$ cat config.mk
export PLATFORM = asap7
export DESIGN_NAME = counter_sequencer
export DESIGN_NICKNAME = d
export VERILOG_FILES = /design/src/rtl/counter_sequencer.sv
export SDC_FILE = /design/constraint.sdc
export NUM_CORES = 1
export LEC_CHECK = 0
export BUFFER_PORTS_ARGS = -buffer_cell BUFx4_ASAP7_75t_R
export CORE_ASPECT_RATIO = 1.1
export CORE_MARGIN = 2
export CORE_UTILIZATION = 51
export CORNER = TC
export DETAILED_ROUTE_END_ITERATION = 16
export GPL_ROUTABILITY_DRIVEN = 0
export PLACE_DENSITY_LB_ADDON = 0.1
export SLEW_MARGIN = 30
export SYNTH_ARGS = -nofsm -noshare
export SYNTH_HDL_FRONTEND = slang
export SYNTH_SLANG_ARGS = --single-unit
$ cat constraint.sdc
# times in ps, capacitances in fF
create_clock -name clock -period 350 [get_ports clock]
set_input_delay 52.5 -clock clock [delete_from_list [all_inputs] [get_ports clock]]
set_output_delay 52.5 -clock clock [all_outputs]
set_load 3 [all_outputs]
$ cat src/rtl/counter_sequencer.sv
// rtl/counter_sequencer.sv - run controller owning the count register: start/pause/stop, one-shot or auto-reload against a latched limit
module counter_sequencer #(
    parameter int Size      = 5,
    parameter int WrapWidth = 4
) (
    input  logic                 clock,
    input  logic                 reset,
    input  logic                 start,
    input  logic                 stop,
    input  logic                 pause,
    input  logic                 periodic,
    input  logic [Size-1:0]      limit,
    output logic [Size-1:0]      count,
    output logic                 busy,
    output logic                 done,
    output logic [WrapWidth-1:0] wraps
);

    typedef enum logic [1:0] {
        ST_IDLE = 2'd0,
        ST_RUN  = 2'd1,
        ST_HOLD = 2'd2
    } state_t;

    state_t               r_state, w_state_nxt;
    logic [Size-1:0]      r_count, w_count_nxt;
    logic [Size-1:0]      r_limit, w_limit_nxt;
    logic                 r_periodic, w_periodic_nxt;
    logic                 r_busy, w_busy_nxt;
    logic                 r_done, w_done_nxt;
    logic [WrapWidth-1:0] r_wraps, w_wraps_nxt;
    logic                 w_terminal;

    assign w_terminal = (r_count == r_limit);

    always_comb begin
        w_state_nxt    = r_state;
        w_count_nxt    = r_count;
        w_limit_nxt    = r_limit;
        w_periodic_nxt = r_periodic;
        w_busy_nxt     = r_busy;
        w_done_nxt     = 1'b0;
        w_wraps_nxt    = r_wraps;
        case (r_state)
            ST_IDLE: begin
                if (start && !stop && (limit != '0)) begin
                    w_limit_nxt    = limit;
                    w_periodic_nxt = periodic;
                    w_count_nxt    = '0;
                    w_wraps_nxt    = '0;
                    w_busy_nxt     = 1'b1;
                    w_state_nxt    = ST_RUN;
                end
            end
            ST_RUN: begin
                // stop > pause > terminal > increment
                if (stop) begin
                    w_busy_nxt  = 1'b0;
                    w_state_nxt = ST_IDLE;
                end else if (pause) begin
                    w_state_nxt = ST_HOLD;
                end else if (w_terminal) begin
                    w_done_nxt = 1'b1;
                    if (r_periodic) begin
                        w_count_nxt = '0;
                        if (r_wraps != '1) w_wraps_nxt = r_wraps + 1'b1;
                    end else begin
                        w_busy_nxt  = 1'b0;
                        w_state_nxt = ST_IDLE;
                    end
                end else begin
                    w_count_nxt = r_count + 1'b1;
                end
            end
            ST_HOLD: begin
                // Resume edge only changes state; counting restarts on the next edge.
                if (stop) begin
                    w_busy_nxt  = 1'b0;
                    w_state_nxt = ST_IDLE;
                end else if (!pause) begin
                    w_state_nxt = ST_RUN;
                end
            end
            default: begin
                w_busy_nxt  = 1'b0;
                w_state_nxt = ST_IDLE;
            end
        endcase
    end

    always_ff @(posedge clock or negedge reset) begin
        if (!reset) begin
            r_state    <= ST_IDLE;
            r_count    <= '0;
            r_limit    <= '0;
            r_periodic <= 1'b0;
            r_busy     <= 1'b0;
            r_done     <= 1'b0;
            r_wraps    <= '0;
        end else begin
            r_state    <= w_state_nxt;
            r_count    <= w_count_nxt;
            r_limit    <= w_limit_nxt;
            r_periodic <= w_periodic_nxt;
            r_busy     <= w_busy_nxt;
            r_done     <= w_done_nxt;
            r_wraps    <= w_wraps_nxt;
        end
    end

    assign count = r_count;
    assign busy  = r_busy;
    assign done  = r_done;
    assign wraps = r_wraps;

endmodule

$ cat asap7_excerpts/config.mk
# Some lines of asap7/config.mk
# A value set with ?= is a default, which the design's own settings replace.
export DONT_USE_CELLS          = *x1p*_ASAP7* *xp*_ASAP7*
export DONT_USE_CELLS          += SDF* ICG*
export IO_PLACER_H             ?= M4
export IO_PLACER_V             ?= M5
export PLACE_DENSITY ?= 0.60
export MIN_ROUTING_LAYER       ?= M2
export MIN_CLK_ROUTING_LAYER   ?= M4
export MAX_ROUTING_LAYER       ?= M7
$ cat asap7_excerpts/tech.lef
# Some lines of asap7/lef/asap7_tech_1x_201209.lef
LAYER M2
  TYPE ROUTING ;
  DIRECTION HORIZONTAL ;
  WIDTH 0.018 ;
  PITCH 0.045 0.036 ;
END M2
LAYER M3
  TYPE ROUTING ;
  DIRECTION VERTICAL ;
  PITCH 0.036 ;
  WIDTH 0.018 ;
END M3
LAYER M4
  TYPE ROUTING ;
  DIRECTION HORIZONTAL ;
  PITCH 0.048 ;
  WIDTH 0.024 ;
END M4
LAYER M5
  TYPE ROUTING ;
  DIRECTION VERTICAL ;
  PITCH 0.048 ;
  WIDTH 0.024 ;
END M5
LAYER M6
  TYPE ROUTING ;
  DIRECTION HORIZONTAL ;
  PITCH 0.064 ;
  WIDTH 0.032 ;
END M6
LAYER M7
  TYPE ROUTING ;
  DIRECTION VERTICAL ;
  PITCH 0.064 ;
  WIDTH 0.032 ;
  TYPE ROUTING ;
  DIRECTION VERTICAL ;
END M7
# Some lines of asap7/lef/asap7sc7p5t_28_R_1x_220121a.lef
SITE asap7sc7p5t
  CLASS CORE ;
  SIZE 0.054 BY 0.270 ;
END asap7sc7p5t
$ cat asap7_excerpts/setRC.tcl
# Some lines of asap7/setRC.tcl
# kohm/um and fF/um, for estimates until the routed wires are extracted.
set_layer_rc -layer M2 -resistance 4.62311E-02 -capacitance 1.84542E-01
set_layer_rc -layer M3 -resistance 3.63251E-02 -capacitance 1.53955E-01
set_layer_rc -layer M4 -resistance 2.03083E-02 -capacitance 1.89434E-01
set_layer_rc -layer M5 -resistance 1.93005E-02 -capacitance 1.71593E-01
set_layer_rc -layer M6 -resistance 1.18619E-02 -capacitance 1.76146E-01
set_layer_rc -layer M7 -resistance 1.25311E-02 -capacitance 1.47030E-01
set_wire_rc -signal -resistance 3.23151E-02 -capacitance 1.73323E-01
set_wire_rc -clock -resistance 5.13971E-02 -capacitance 1.44549E-01
$ cat asap7_excerpts/cells.lib
/* Excerpt of the cell library that the flow read, with its values unchanged. Cells: for some kinds
   of gate, the type with the most instances after synthesis of run 1. It also covers part of the
   worst setup path after synthesis of run 1. Delay tables are given for some arcs of that path, cut
   to the rows and columns near its slews and loads. Where several tables fit an arc's edges, the
   slowest sets its delay; tables that set no delay on this path are left out. All files have the
   units and conditions of the first. Everything else is left out. */
/* asap7/lib/NLDM/asap7sc7p5t_AO_RVT_TT_nldm_211120.lib.gz */
library (asap7sc7p5t_AO_RVT_TT_nldm_211120) {
  delay_model : table_lookup;
  capacitive_load_unit (1,ff);
  leakage_power_unit : "1pW";
  time_unit : "1ps";
  voltage_unit : "1V";
  input_threshold_pct_fall : 50;
  input_threshold_pct_rise : 50;
  nom_temperature : 25;
  nom_voltage : 0.7;
  output_threshold_pct_fall : 50;
  output_threshold_pct_rise : 50;
  slew_lower_threshold_pct_fall : 10;
  slew_lower_threshold_pct_rise : 10;
  slew_upper_threshold_pct_fall : 90;
  slew_upper_threshold_pct_rise : 90;
  operating_conditions (PVT_0P7V_25C) {
    process : 1;
    temperature : 25;
    voltage : 0.7;
  }
  lu_table_template (delay_template_7x7_x1) {
    variable_1 : input_net_transition;
    variable_2 : total_output_net_capacitance;
  }
  cell (AO21x1_ASAP7_75t_R) {
    area : 0.08748;
    leakage_power () {
      value : 121.333;
    }
    pin (Y) {
      direction : output;
      function : "(A1 * A2) + (B)";
    }
    pin (A1) {
      direction : input;
      capacitance : 0.556025;
      rise_capacitance : 0.556025;
      fall_capacitance : 0.547479;
    }
    pin (A2) {
      direction : input;
      capacitance : 0.57002;
      rise_capacitance : 0.57002;
      fall_capacitance : 0.56961;
    }
    pin (B) {
      direction : input;
      capacitance : 0.570737;
      rise_capacitance : 0.56451;
      fall_capacitance : 0.570737;
    }
  }
  cell (AO221x1_ASAP7_75t_R) {
    area : 0.1458;
    pin (Y) {
      direction : output;
      function : "(A1 * A2) + (B1 * B2) + (C)";
      timing () {
        related_pin : "C";
        timing_sense : positive_unate;
        timing_type : combinational;
        when : "(A1 * !A2 * B1 * !B2)";
        cell_fall (delay_template_7x7_x1) {
          index_1 ("10, 20, 40");
          index_2 ("1.44, 2.88");
          values ( \
            "34.1732, 40.1273", \
            "36.6469, 42.5917", \
            "41.3825, 47.3508" \
          );
        }
      }
    }
    pin (A1) {
      direction : input;
      capacitance : 0.47191;
      rise_capacitance : 0.464921;
      fall_capacitance : 0.47191;
    }
    pin (A2) {
      direction : input;
      capacitance : 0.437606;
      rise_capacitance : 0.435392;
      fall_capacitance : 0.437606;
    }
    pin (B1) {
      direction : input;
      capacitance : 0.517836;
      rise_capacitance : 0.517645;
      fall_capacitance : 0.517836;
    }
    pin (B2) {
      direction : input;
      capacitance : 0.484954;
      rise_capacitance : 0.484954;
      fall_capacitance : 0.479405;
    }
    pin (C) {
      direction : input;
      capacitance : 0.481658;
      rise_capacitance : 0.475252;
      fall_capacitance : 0.481658;
    }
  }
}
/* asap7/lib/NLDM/asap7sc7p5t_INVBUF_RVT_TT_nldm_220122.lib.gz */
library (asap7sc7p5t_INVBUF_RVT_TT_nldm_211120) {
  cell (INVx1_ASAP7_75t_R) {
    area : 0.04374;
    leakage_power () {
      value : 51.1588;
    }
    pin (Y) {
      direction : output;
      function : "!A";
    }
    pin (A) {
      direction : input;
      capacitance : 0.619928;
      rise_capacitance : 0.619928;
      fall_capacitance : 0.619647;
    }
  }
}
/* asap7/lib/NLDM/asap7sc7p5t_SEQ_RVT_TT_nldm_220123.lib */
library (asap7sc7p5t_SEQ_RVT_TT_nldm_220123) {
  lu_table_template (delay_template_7x7) {
    variable_1 : input_net_transition;
    variable_2 : total_output_net_capacitance;
  }
  cell (DFFASRHQNx1_ASAP7_75t_R) {
    area : 0.37908;
    leakage_power () {
      value : 288.555;
    }
    pin (QN) {
      direction : output;
      function : "IQN";
      timing () {
        related_pin : "CLK";
        timing_sense : non_unate;
        timing_type : rising_edge;
        cell_fall (delay_template_7x7) {
          index_1 ("5, 10");
          index_2 ("2.88, 5.76");
          values ( \
            "67.2161, 80.6453", \
            "68.9454, 82.3745" \
          );
        }
      }
    }
    pin (CLK) {
      direction : input;
      capacitance : 0.462899;
      rise_capacitance : 0.462899;
      fall_capacitance : 0.461096;
    }
    pin (D) {
      direction : input;
      capacitance : 0.561679;
      rise_capacitance : 0.561679;
      fall_capacitance : 0.558755;
    }
    pin (RESETN) {
      direction : input;
      capacitance : 0.73979;
      rise_capacitance : 0.73979;
      fall_capacitance : 0.737324;
    }
    pin (SETN) {
      direction : input;
      capacitance : 1.07945;
      rise_capacitance : 1.07724;
      fall_capacitance : 1.07945;
    }
    ff (IQN,IQNN) {
      clear : "!SETN";
      clocked_on : "CLK";
      next_state : "!D";
      preset : "!RESETN";
    }
  }
}
/* asap7/lib/NLDM/asap7sc7p5t_SIMPLE_RVT_TT_nldm_211120.lib.gz */
library (asap7sc7p5t_SIMPLE_RVT_TT_nldm_211120) {
  lu_table_template (delay_template_7x7_x1) {
    variable_1 : input_net_transition;
    variable_2 : total_output_net_capacitance;
  }
  cell (AND3x1_ASAP7_75t_R) {
    area : 0.08748;
    leakage_power () {
      value : 100.76;
    }
    pin (Y) {
      direction : output;
      function : "(A * B * C)";
    }
    pin (A) {
      direction : input;
      capacitance : 0.589755;
      rise_capacitance : 0.589102;
      fall_capacitance : 0.589755;
    }
    pin (B) {
      direction : input;
      capacitance : 0.553015;
      rise_capacitance : 0.553015;
      fall_capacitance : 0.541101;
    }
    pin (C) {
      direction : input;
      capacitance : 0.55229;
      rise_capacitance : 0.55229;
      fall_capacitance : 0.539277;
    }
  }
  cell (NAND2x1_ASAP7_75t_R) {
    area : 0.08748;
    pin (Y) {
      direction : output;
      function : "(!A) + (!B)";
      timing () {
        related_pin : "B";
        timing_sense : negative_unate;
        timing_type : combinational;
        cell_rise (delay_template_7x7_x1) {
          index_1 ("10, 20");
          index_2 ("0.72, 1.44");
          values ( \
            "10.162, 13.1686", \
            "13.3084, 16.7799" \
          );
        }
      }
    }
    pin (A) {
      direction : input;
      capacitance : 0.990183;
      rise_capacitance : 0.990183;
      fall_capacitance : 0.953971;
    }
    pin (B) {
      direction : input;
      capacitance : 0.990331;
      rise_capacitance : 0.988843;
      fall_capacitance : 0.990331;
    }
  }
  cell (NOR2x1_ASAP7_75t_R) {
    area : 0.08748;
    leakage_power () {
      value : 82.0628;
    }
    pin (Y) {
      direction : output;
      function : "(!A * !B)";
    }
    pin (A) {
      direction : input;
      capacitance : 1.00136;
      rise_capacitance : 0.963743;
      fall_capacitance : 1.00136;
    }
    pin (B) {
      direction : input;
      capacitance : 1.01718;
      rise_capacitance : 1.01718;
      fall_capacitance : 1.01471;
    }
  }
  cell (OR4x1_ASAP7_75t_R) {
    area : 0.10206;
    pin (Y) {
      direction : output;
      function : "(A) + (B) + (C) + (D)";
      timing () {
        related_pin : "D";
        timing_sense : positive_unate;
        timing_type : combinational;
        cell_fall (delay_template_7x7_x1) {
          index_1 ("20, 40, 80");
          index_2 ("0.72, 1.44, 2.88");
          values ( \
            "39.549, 43.6281, 50.2253", \
            "42.9612, 47.0284, 53.5922", \
            "47.8582, 52.0525, 58.8766" \
          );
        }
      }
    }
    pin (A) {
      direction : input;
      capacitance : 0.596175;
      rise_capacitance : 0.596175;
      fall_capacitance : 0.592498;
    }
    pin (B) {
      direction : input;
      capacitance : 0.551855;
      rise_capacitance : 0.541074;
      fall_capacitance : 0.551855;
    }
    pin (C) {
      direction : input;
      capacitance : 0.547777;
      rise_capacitance : 0.537029;
      fall_capacitance : 0.547777;
    }
    pin (D) {
      direction : input;
      capacitance : 0.567232;
      rise_capacitance : 0.554792;
      fall_capacitance : 0.567232;
    }
  }
  cell (XOR2x1_ASAP7_75t_R) {
    area : 0.17496;
    pin (Y) {
      direction : output;
      function : "(A * !B) + (!A * B)";
      timing () {
        related_pin : "A";
        timing_sense : positive_unate;
        timing_type : combinational;
        when : "!B";
        cell_fall (delay_template_7x7_x1) {
          index_1 ("40, 80");
          index_2 ("0.72, 1.44, 2.88");
          values ( \
            "31.2756, 33.2903, 36.6917", \
            "38.1039, 40.2698, 43.8331" \
          );
        }
      }
    }
    pin (A) {
      direction : input;
      capacitance : 1.519;
      rise_capacitance : 1.519;
      fall_capacitance : 1.50278;
    }
    pin (B) {
      direction : input;
      capacitance : 1.52258;
      rise_capacitance : 1.52258;
      fall_capacitance : 1.4808;
    }
  }
}
## The excerpt's cells in the synthesized netlist of run 1

Instances and area:

| library cell | count | total area (µm²) |
|---|---|---|
| DFFASRHQNx1 | 19 | 7.203 |
| INVx1 | 16 | 0.700 |
| AO21x1 | 12 | 1.050 |
| NOR2x1 | 10 | 0.875 |
| AND3x1 | 8 | 0.700 |
| AO221x1 | 4 | 0.583 |
| OR4x1 | 4 | 0.408 |
| NAND2x1 | 4 | 0.350 |
| XOR2x1 | 1 | 0.175 |
| types not in the excerpt (21) | 39 | 4.345 |
| all cells | 117 | 16.388 |

## Cell delays on the worst setup path before layout of run 1

OpenSTA, ideal clock, no wires.

- Kind: reg-to-reg
- Launch clock arrival: 0.0 ps

Arcs:

| library cell | arc | transitions | slew at the input (ps) | output load (fF) | cell delay (ps) |
|---|---|---|---|---|---|
| DFFASRHQNx1 | CLK to QN | rise to fall | 0.0 | 4.72 | 74.0 |
| XOR2x1 | A to Y | fall to fall | 49.8 | 0.48 | 32.3 |
| AO221x1 | C to Y | fall to fall | 15.7 | 2.69 | 40.7 |
| OR5x1 | E to Y | fall to fall | 25.2 | 1.54 | 54.3 |
| OR4x1 | D to Y | fall to fall | 22.5 | 0.99 | 41.5 |
| NAND2x1 | B to Y | fall to rise | 16.1 | 0.56 | 11.3 |

- Arrival time: 254.2 ps
- Required time: 327.3 ps
- Slack: 73.0 ps

==> qor.yml, run 1 <==
rsz0062_at_grt: "false"
io_buffers: 21
maxCapViolCount: 0
antenna_cells: 0
grt_pass1_vias: 1129
cts_setup_buffers: 0
seq_area_um2: 7.203
clock_latency_ps: 47
vias: 1203
ios: 22
clockBufferDepth: 2
fin_skew_ps: 3.833
syn_area_um2: 16.39
die_w_um: 9.404
fin_util_pct: 68.83
drtAntennaViolNets: 0
avgSynthCellArea_um2: 0.1401
postPlaceCellArea_um2: 20.44
ys.flop_type: "DFFASRHQNx1"
track_usage_pct: 4.255
path_max_fanout: 6
p_per_area_nw_per_um2: 7961
crit_arrival_ps: 319
grt_max_degree: 20
max_freq_mhz: 3458
min_path_type: "input pin to asynchronous set/reset pin"
drv_slew: 0
routed_wl_um: 331
setup_viol: 0
grt_overflow: 0
grt_pass1_wl_um: 520
cts-root-buf: "BUFx2"
die_area_um2: 93.51
tns_ps: 0
worst_pin_slew_ps: 80.12
peakVddDrop_mv: 4.047
row_count: 21
initial_core_util_pct: 54.06
via_per_inst: 5.985
status: "finished clean"
synth_seq_cells: 19
yosysUniqueCellTypes: 30
critPathCaptureType: "flip-flop"
ctsResizeCount: 0
hold_buffers: 0
cts.sinks: 19
finalHoldViolCount: 0
multi_input_area_um2: 8.136
syn_inst: 117
drc_errors: 0
leakage_nw: 15.12
routedWlPerCell_um: 1.647
ys_seq_area_share_pct: 43.95
ys_warn_count: 1
fill_cells: 163
drive_gt1_share_pct: 29.56
cts_buffers: 3
die_h_um: 9.944
critPathKind: "flip-flop to flip-flop"
fin_crit_sh_pct: 82.63
post-dp-hpwl_um: 265.4
fp.coreArea_um2: 30.31
slew_headroom_pct: 74.96
cp.required_ps: 380
finalInstanceArea_um2: 20.86
cts.clk_slew.worst_paths_ps: 34
m2Wirelength_um: 127
wl_m4_um: 27
cts_tree: "done"
finalNetCount: 171
worstSetupStartpointType: "flip-flop"
first_pass_iters: 3
cts_max_level: 1
synthArstFlopShare_pct: 100.0
fin_crit_ps: 289.2
m3_length_um: 167
syn_to_final_growth_pct: 27.31
drt_first_iter_violations: 24
[synth_stat cells (2+ instances only)]
master        n  area share, %
INVx1        16            4.3
AO21x1       12            6.4
OR5x1         2            1.4
DFFASRHQNx1  19             44
OR4x1         4            2.5
OA211x2       2            1.4
AND4x1        2            1.2
AND2x2        3            1.6
NAND2x1       4            2.1
INVx2         2           0.71
OR3x1         4            2.1
XOR2x2        3            2.9
AND3x1        8            4.3
OR2x2         4            2.1
NOR2x1       10            5.3
AO221x1       4            3.6
OA21x2        3            1.9
AO22x1        3            2.4
[metal layers]
metal | global-route usage [%] | share of wire (%) | vias to the layer above
M1 | - | - | 471
M2 | 8.468 | 38 | 654
M3 | 8.999 | 50 | 65
M4 | 1.654 | 8.2 | 13
M5 | 1.483 | 2.7 | 0
M6 | 0 | 0 | 0
M7 | 0 | 0 | -
[layout by cell type, fill, tap and decap left out, drive strengths merged, types with 3 or more instances in the layout]
cell       instances
NOR2              11
OR4                4
TIEHI             19
AO221              4
AO22               3
OR3                4
AND3               8
NAND2              4
AO21              12
OA21               3
DFFASRHQN         19
XOR2               4
AND2               3
INV               18
OR2                4
BUF               26
AND4               3
[cell families (layout without fill, tap and decap cells)]
| group | after synthesis | count (layout) | synth area share [%] |
|---|---|---|---|
| AND/OR/NAND/NOR | 45 | 45 | 26.07 |
| other | 1 | 19 | 0.2669 |
| buffers and inverters | 20 | 44 | 6.139 |
| flip-flops | 19 | 19 | 43.95 |
| AO/OA/AOI/OAI | 27 | 27 | 18.59 |
| XOR/XNOR | 5 | 5 | 4.982 |
[sequential cells by signal (all words and copies together), names as in the netlist]
register	count
r_limit	5
r_state	2
count	5
done	1
busy	1
wraps	4
r_periodic	1
[worst paths after layout]
check	startpoint	to	slack, ps	cells after the start
worst max-delay path	count[0]	wraps[2]	61	5
worst min-delay path	reset	wraps[2]	5	1
worst max register to register	count[0]	wraps[2]	61	5
worst min register to register	r_periodic	r_periodic	76	2
max in group asynchronous	reset	r_limit[4]	326	1
min in group clock	periodic	r_periodic	27	2
[metrics by stage]
stage	total power, W	hold WS (ps)	cells	setup slack (ps)
after floorplan	0.0001106	31.34	135	73.05
after global placement	0.0001255	62.19	197	68.87
after detailed placement	0.0001262	61.86	197	64.82
after CTS	0.0001672	4.113	201	62.25
after global routing	0.0001717	2.359	201	54.05
final	0.0001661	5.021	201	60.80
[final cells by class]
class | instances | share of cell area (%)
Clock buffer | 4 | 2.027
Sequential cell | 19 | 34.52
Multi-Input combinational cell | 77 | 38.99
Inverter | 18 | 3.913
Tap cell | 42 | 5.870
Tie cell | 19 | 3.983
Timing Repair Buffer | 22 | 10.69
[worst max-delay path: stages (launching register included)]
cell,delay [ps]
DFFASRHQNx1,87
XOR2x1,34
AO221x1,42
OR5x1,55
OR4x1,42
NAND2x1,12
[power breakdown]
part	internal, W	total [W]	leakage (nW)	switching (W)
logic	0.0000301	0.0000590	11.6	0.0000289
clock network	0.0000208	0.0000414	0.512	0.0000206
registers	0.0000559	0.0000657	2.96	0.00000980
total	0.000107	0.000166	15.1	0.0000593
(Power assumes the default switching activity.)
==> inputs of run 2 (changes only) <==
- CORE_UTILIZATION: 51 -> 50
- clock period: 350 -> 255 ps (I/O delays scaled with it)
==> run 2 against run 1 <==
Effect of this change: the flow now finishes with violations (setup timing); largest cell class unchanged; worst setup slack got worse by 69 ps; clock power rose by 3%; combinational power rose by 68%; highest routed layer unchanged; non-clock buffer count rose by 20; sequential share of layout area fell by 2.5 points; sequential cell count did not move; utilization rose by 4.5 points; largest power group is now combinational cells; power rose by 37%; design area rose by 7.7%; clock skew rose by 0.40 ps.
==> qor.yml, run 2 (same netlist as run 1, synthesis figures left out) <==
drtAntennaViolNets: 0  # unchanged
final_common_cell: "BUFx4"  # unchanged
finalPower_w: 0.0002270  # was 0.0001661 W
worst_pin_slew_ps: 47.06  # was 80.12 ps
fin_crit_sh_pct: 103.2  # was 82.63%
fin_skew_ps: 4.231  # was 3.833 ps
cts.clk_slew.worst_paths_ps: 34  # about the same
min_path_type: "input pin to asynchronous set/reset pin"  # unchanged
drt_first_iter_violations: 24  # unchanged
rsz0062_at_grt: "true"  # was false
crit_arrival_ps: 296  # was 319 ps
grt_pass1_wl_um: 534  # was 520 µm
ctsResizeCount: 0  # unchanged
critPathCaptureType: "flip-flop"  # unchanged
cts_max_level: 1  # unchanged
slowest_stage: "DFFASRHQNx1"  # unchanged
worstSetupStartpointType: "flip-flop"  # unchanged
die_w_um: 9.458  # was 9.404 µm
max_stage_delay_ps: 73  # was 87 ps
vias: 1311  # was 1203
cts-root-buf: "BUFx2"  # unchanged
critPathKind: "flip-flop to flip-flop"  # unchanged
cts.sinks: 19  # unchanged
leakage_nw: 18.05  # was 15.12 nW
cts_buffers: 3  # unchanged
peakVddDrop_mv: 6.830  # was 4.047 mV
clockBufferDepth: 2  # unchanged
finalHoldViolCount: 0  # unchanged
finalNetCount: 191  # was 171
p_per_area_nw_per_um2: 10100  # was 7961 nW/µm²
slew_headroom_pct: 85.29  # was 74.96%
ff2ff_path_depth: 5  # unchanged
first_pass_iters: 2  # was 3
drive_gt1_share_pct: 37.43  # was 29.56%
status: "complete, but fails checks"  # was finished clean
post-dp-hpwl_um: 275.1  # was 265.4 µm
setup_viol: 5  # was 0
violations: "setup timing"
cts_tree: "done"  # unchanged
finalInstanceArea_um2: 22.47  # was 20.86 µm²
maxCapViolCount: 0  # unchanged
via_per_inst: 5.932  # was 5.985
grt_pass1_vias: 1241  # was 1129
final_cell_mix: "21 x BUFx4, 20 x BUFx3, 19 x DFFASRHQNx1, 19 x TIEHIx1, 16 x INVx1"  # was 21 x BUFx4, 19 x DFFASRHQNx1, 19 x TIEHIx1, 16 x INVx1, 12 x AO21x1
fp.coreArea_um2: 30.62  # was 30.31 µm²
drv_slew: 0  # unchanged
fin_crit_ps: 263.3  # was 289.2 ps
drc_errors: 0  # unchanged
timing.final.ws_setup_ps: -8.264  # was 60.80 ps
die_area_um2: 94.62  # was 93.51 µm²
cp.required_ps: 287  # was 380 ps
routed_wl_um: 328  # was 331 µm
ios: 22  # unchanged
crit_top_cell: "AO221x1"
routedWlPerCell_um: 1.484  # was 1.647 µm
die_h_um: 10.00  # was 9.944 µm
grt_max_degree: 20  # unchanged
max_freq_mhz: 3798  # was 3458 MHz
path_max_fanout: 6  # unchanged
crit_chain: "XOR2x1 -> AO221x1 -> OR4x1 -> OAI21x1 -> AO221x1"  # was XOR2x1 -> AO221x1 -> OR5x1 -> OR4x1 -> NAND2x1
io_buffers: 21  # unchanged
clock_latency_ps: 46  # was 47 ps
cts_setup_buffers: 0  # unchanged
track_usage_pct: 4.230  # was 4.255%
postPlaceCellArea_um2: 22.10  # was 20.44 µm²
syn_to_final_growth_pct: 37.10  # was 27.31%
antenna_cells: 0  # unchanged
row_count: 21  # unchanged
grt_overflow: 0  # unchanged
initial_core_util_pct: 53.52  # was 54.06%
run 2: cell types whose count changed in the layout (fill, tap and decap cells not counted):
cell / change
BUFx10: -1
BUFx2: +2
BUFx3: +19
run 2: power breakdown:
group | total (W) | switching (W) | internal, W
clock network | 0.0000426 | 0.0000265 | 0.0000160
registers | 0.0000855 | 0.00000884 | 0.0000767
logic | 0.0000989 | 0.0000469 | 0.0000520
run 2: layout make-up:
cell class,instances,area [µm²]
well taps,42,1.225
repair buffers,42,3.966
multi-input cells,77,8.136
tie cells,19,0.8311
inverters,18,0.8165
flip-flops and latches,19,7.203
fillers,166,8.150
clock buffers,4,0.2916
run 2: worst max-delay path, delay by kind of cell (launching register included):
kind,cells,cell delay [ps]
xor gates and xnor gates,1,31
AOI/OAI and AO/OA,3,104
and+or+nand+nor,1,43
DFF,1,73
run 2: per-stage QoR:
stage               cells  hold WS, ps  util [%]  setup TNS [ps]  setup WS, ps
floorplan             135        17.09         -          -84.03        -19.32
global placement      216        47.96     72.19          -6.494        -2.697
detailed placement    216        47.85     72.19          -30.13        -9.798
CTS                   221        7.762     73.38          -25.21        -9.207
global route          221        5.590     73.38          -58.26        -15.24
finish                221        5.756     73.38          -19.73        -8.264
run 2: final timing paths:
check,end,from,slack (ps)
min reg2reg,r_periodic,r_periodic,77
max reg2reg,count[3],count[0],-8
max,count[3],count[0],-8
max in group asynchronous,r_limit[2],reset,228
min,wraps[1],reset,6
min in group clock,done,stop,14
run 2: layer usage:
metal / global-route usage, % / wire, µm / vias to the layer above
M2: 8.664 / 123 / 729
M6: 0 / 0 / 0
M1: - / - / 511
M7: 0 / 0 / -
M5: 0.5630 / 3 / 0
M3: 9.147 / 173 / 62
M4: 1.990 / 27 / 9
run 2: what timing repair did:
action	4_1_cts	5_1_grt
pin swaps	3	2
endpoints found under the setup margin	5	7
hold endpoints to repair	19	0
gates cloned	0	0
hold buffers	1	0
==> inputs of run 3 (changes only) <==
- CELL_PAD_IN_SITES_DETAIL_PLACEMENT: not set -> 1
- CELL_PAD_IN_SITES_GLOBAL_PLACEMENT: not set -> 1
- CORE_UTILIZATION: 50 -> 40
==> run 3 against run 2 <==
Effect of this change: first-iteration DRC count up 21%; largest power group unchanged; sequential power about the same; largest cell class unchanged; the flow still finishes with violations (setup timing); die area increased by 14%.
==> qor.yml, run 3 (same netlist as run 1, synthesis figures left out) <==
post-dp-hpwl_um: 314.5  # was 275.1 µm
finalNetCount: 189  # was 191
cts.sinks: 19  # unchanged
cp.required_ps: 285  # was 287 ps
drtAntennaViolNets: 0  # unchanged
routedWlPerCell_um: 1.689  # was 1.484 µm
peakVddDrop_mv: 1.651  # was 6.830 mV
row_count: 24  # was 21
drive_gt1_share_pct: 36.72  # was 37.43%
die_w_um: 10.10  # was 9.458 µm
antenna_cells: 0  # unchanged
setup_viol: 5  # unchanged
timing.final.ws_setup_ps: -12.92  # was -8.264 ps
fin_crit_ps: 267.9  # was 263.3 ps
via_per_inst: 5.813  # was 5.932
slew_headroom_pct: 83.00  # was 85.29%
postPlaceCellArea_um2: 22.02  # was 22.10 µm²
clockBufferDepth: 2  # unchanged
grt_pass1_vias: 1255  # was 1241
cts_buffers: 3  # unchanged
ctsResizeCount: 0  # unchanged
ios: 22  # unchanged
critPathCaptureType: "flip-flop"  # unchanged
tns_ps: -48.24  # was -19.73 ps
io_buffers: 21  # unchanged
seq_area_um2: 7.203  # unchanged
cts-root-buf: "BUFx2"  # unchanged
finalHoldViolCount: 0  # unchanged
cts.clk_slew.worst_paths_ps: 36  # was 34 ps
path_max_fanout: 6  # unchanged
fp.coreArea_um2: 39.19  # was 30.62 µm²
initial_core_util_pct: 41.82  # was 53.52%
worst_pin_slew_ps: 54.39  # was 47.06 ps
violations: "setup timing"  # unchanged
track_usage_pct: 4.393  # was 4.230%
min_path_type: "input pin to asynchronous set/reset pin"  # unchanged
clock_latency_ps: 48  # was 46 ps
finalInstanceArea_um2: 22.60  # was 22.47 µm²
drv_slew: 0  # unchanged
routed_wl_um: 380  # was 328 µm
fill_cells: 302  # was 166
p_per_area_nw_per_um2: 10710  # was 10100 nW/µm²
first_pass_iters: 3  # was 2
maxCapViolCount: 0  # unchanged
die_area_um2: 108.2  # was 94.62 µm²
grt_pass1_wl_um: 597  # was 534 µm
grt_max_degree: 20  # unchanged
leakage_nw: 18.01  # was 18.05 nW
rsz0062_at_grt: "true"  # unchanged
grt_overflow: 0  # unchanged
syn_to_final_growth_pct: 37.90  # was 37.10%
timing.hold.ws_ps: 3.595  # was 5.756 ps
worstSetupStartpointType: "flip-flop"  # unchanged
vias: 1308  # was 1311
cts_max_level: 1  # unchanged
die_h_um: 10.71  # was 10.00 µm
cts_tree: "done"  # unchanged
multi_input_area_um2: 8.136  # unchanged
fin_crit_sh_pct: 105.1  # was 103.2%
finalPower_w: 0.0002421  # was 0.0002270 W
fin_skew_ps: 4.976  # was 4.231 ps
crit_arrival_ps: 298  # was 296 ps
status: "complete, but fails checks"  # unchanged
critPathKind: "flip-flop to flip-flop"  # unchanged
pre_cts_ws_ps: -15.22  # was -9.798 ps
max_freq_mhz: 3732  # was 3798 MHz
final_common_cell: "BUFx4"  # unchanged
final_cell_mix: "21 x BUFx4, 19 x DFFASRHQNx1, 19 x TIEHIx1, 18 x BUFx3, 16 x INVx1"  # was 21 x BUFx4, 20 x BUFx3, 19 x DFFASRHQNx1, 19 x TIEHIx1, 16 x INVx1
drt_first_iter_violations: 29  # was 24
drc_errors: 0  # unchanged
run 3: cell types whose count changed in the layout (fill, tap and decap cells not counted):
cell	delta
BUFx3	-2
BUFx2	-1
BUFx10	+1
run 3: worst paths after layout:
check                            from    endpoint  slack, ps  depth (start not counted)
min in group clock           limit[0]  r_limit[0]         12                          2
max in group asynchronous       reset    wraps[1]        226                          2
max reg2reg                  count[0]    count[2]        -13                          5
min reg2reg                r_periodic  r_periodic         76                          2
max                          count[0]    count[2]        -13                          5
min                             reset        done          4                          2
run 3: where the power goes:
group	internal [W]	switching, W
clock	0.0000286	0.0000289
sequential	0.0000766	0.00000873
combinational	0.0000513	0.0000480
run 3: cell type report:
cell class | instances | share of cell area [%]
multi-input cells | 77 | 36.00
flip-flops and latches | 19 | 31.87
repair buffers | 40 | 16.77
well taps | 48 | 6.194
tie cells | 19 | 3.677
inverters | 18 | 3.613
clock buffers | 4 | 1.871
run 3: through the flow:
step / std cells / util (%)
3_3_place_gp: 219 / 56.18
5_1_grt: 225 / 57.66
3_5_place_dp: 219 / 56.18
6_report: 225 / 57.66
4_1_cts: 225 / 57.66
2_1_floorplan: 135 / -
run 3: worst max-delay path, cell delays in order (launching register included):
cell	delay [ps]
DFFASRHQNx1	73
XOR2x1	31
AO221x1	42
OR4x1	43
OAI21x1	26
AO221x1	34
run 3: per-layer routing:
metal	wire length (µm)	up-vias	GRT usage, %
M7	0	-	0
M6	0	0	0
M5	14	0	1.641
M4	27	15	1.790
M3	201	42	9.477
M2	136	744	8.311
M1	-	507	-
run 3: what timing repair did:
item | CTS | global route
setup buffers | 1 | 0
hold endpoints to repair | 19 | 0
pin swaps | 2 | 1
endpoints found under the setup margin | 6 | 6
hold buffers | 1 | 0
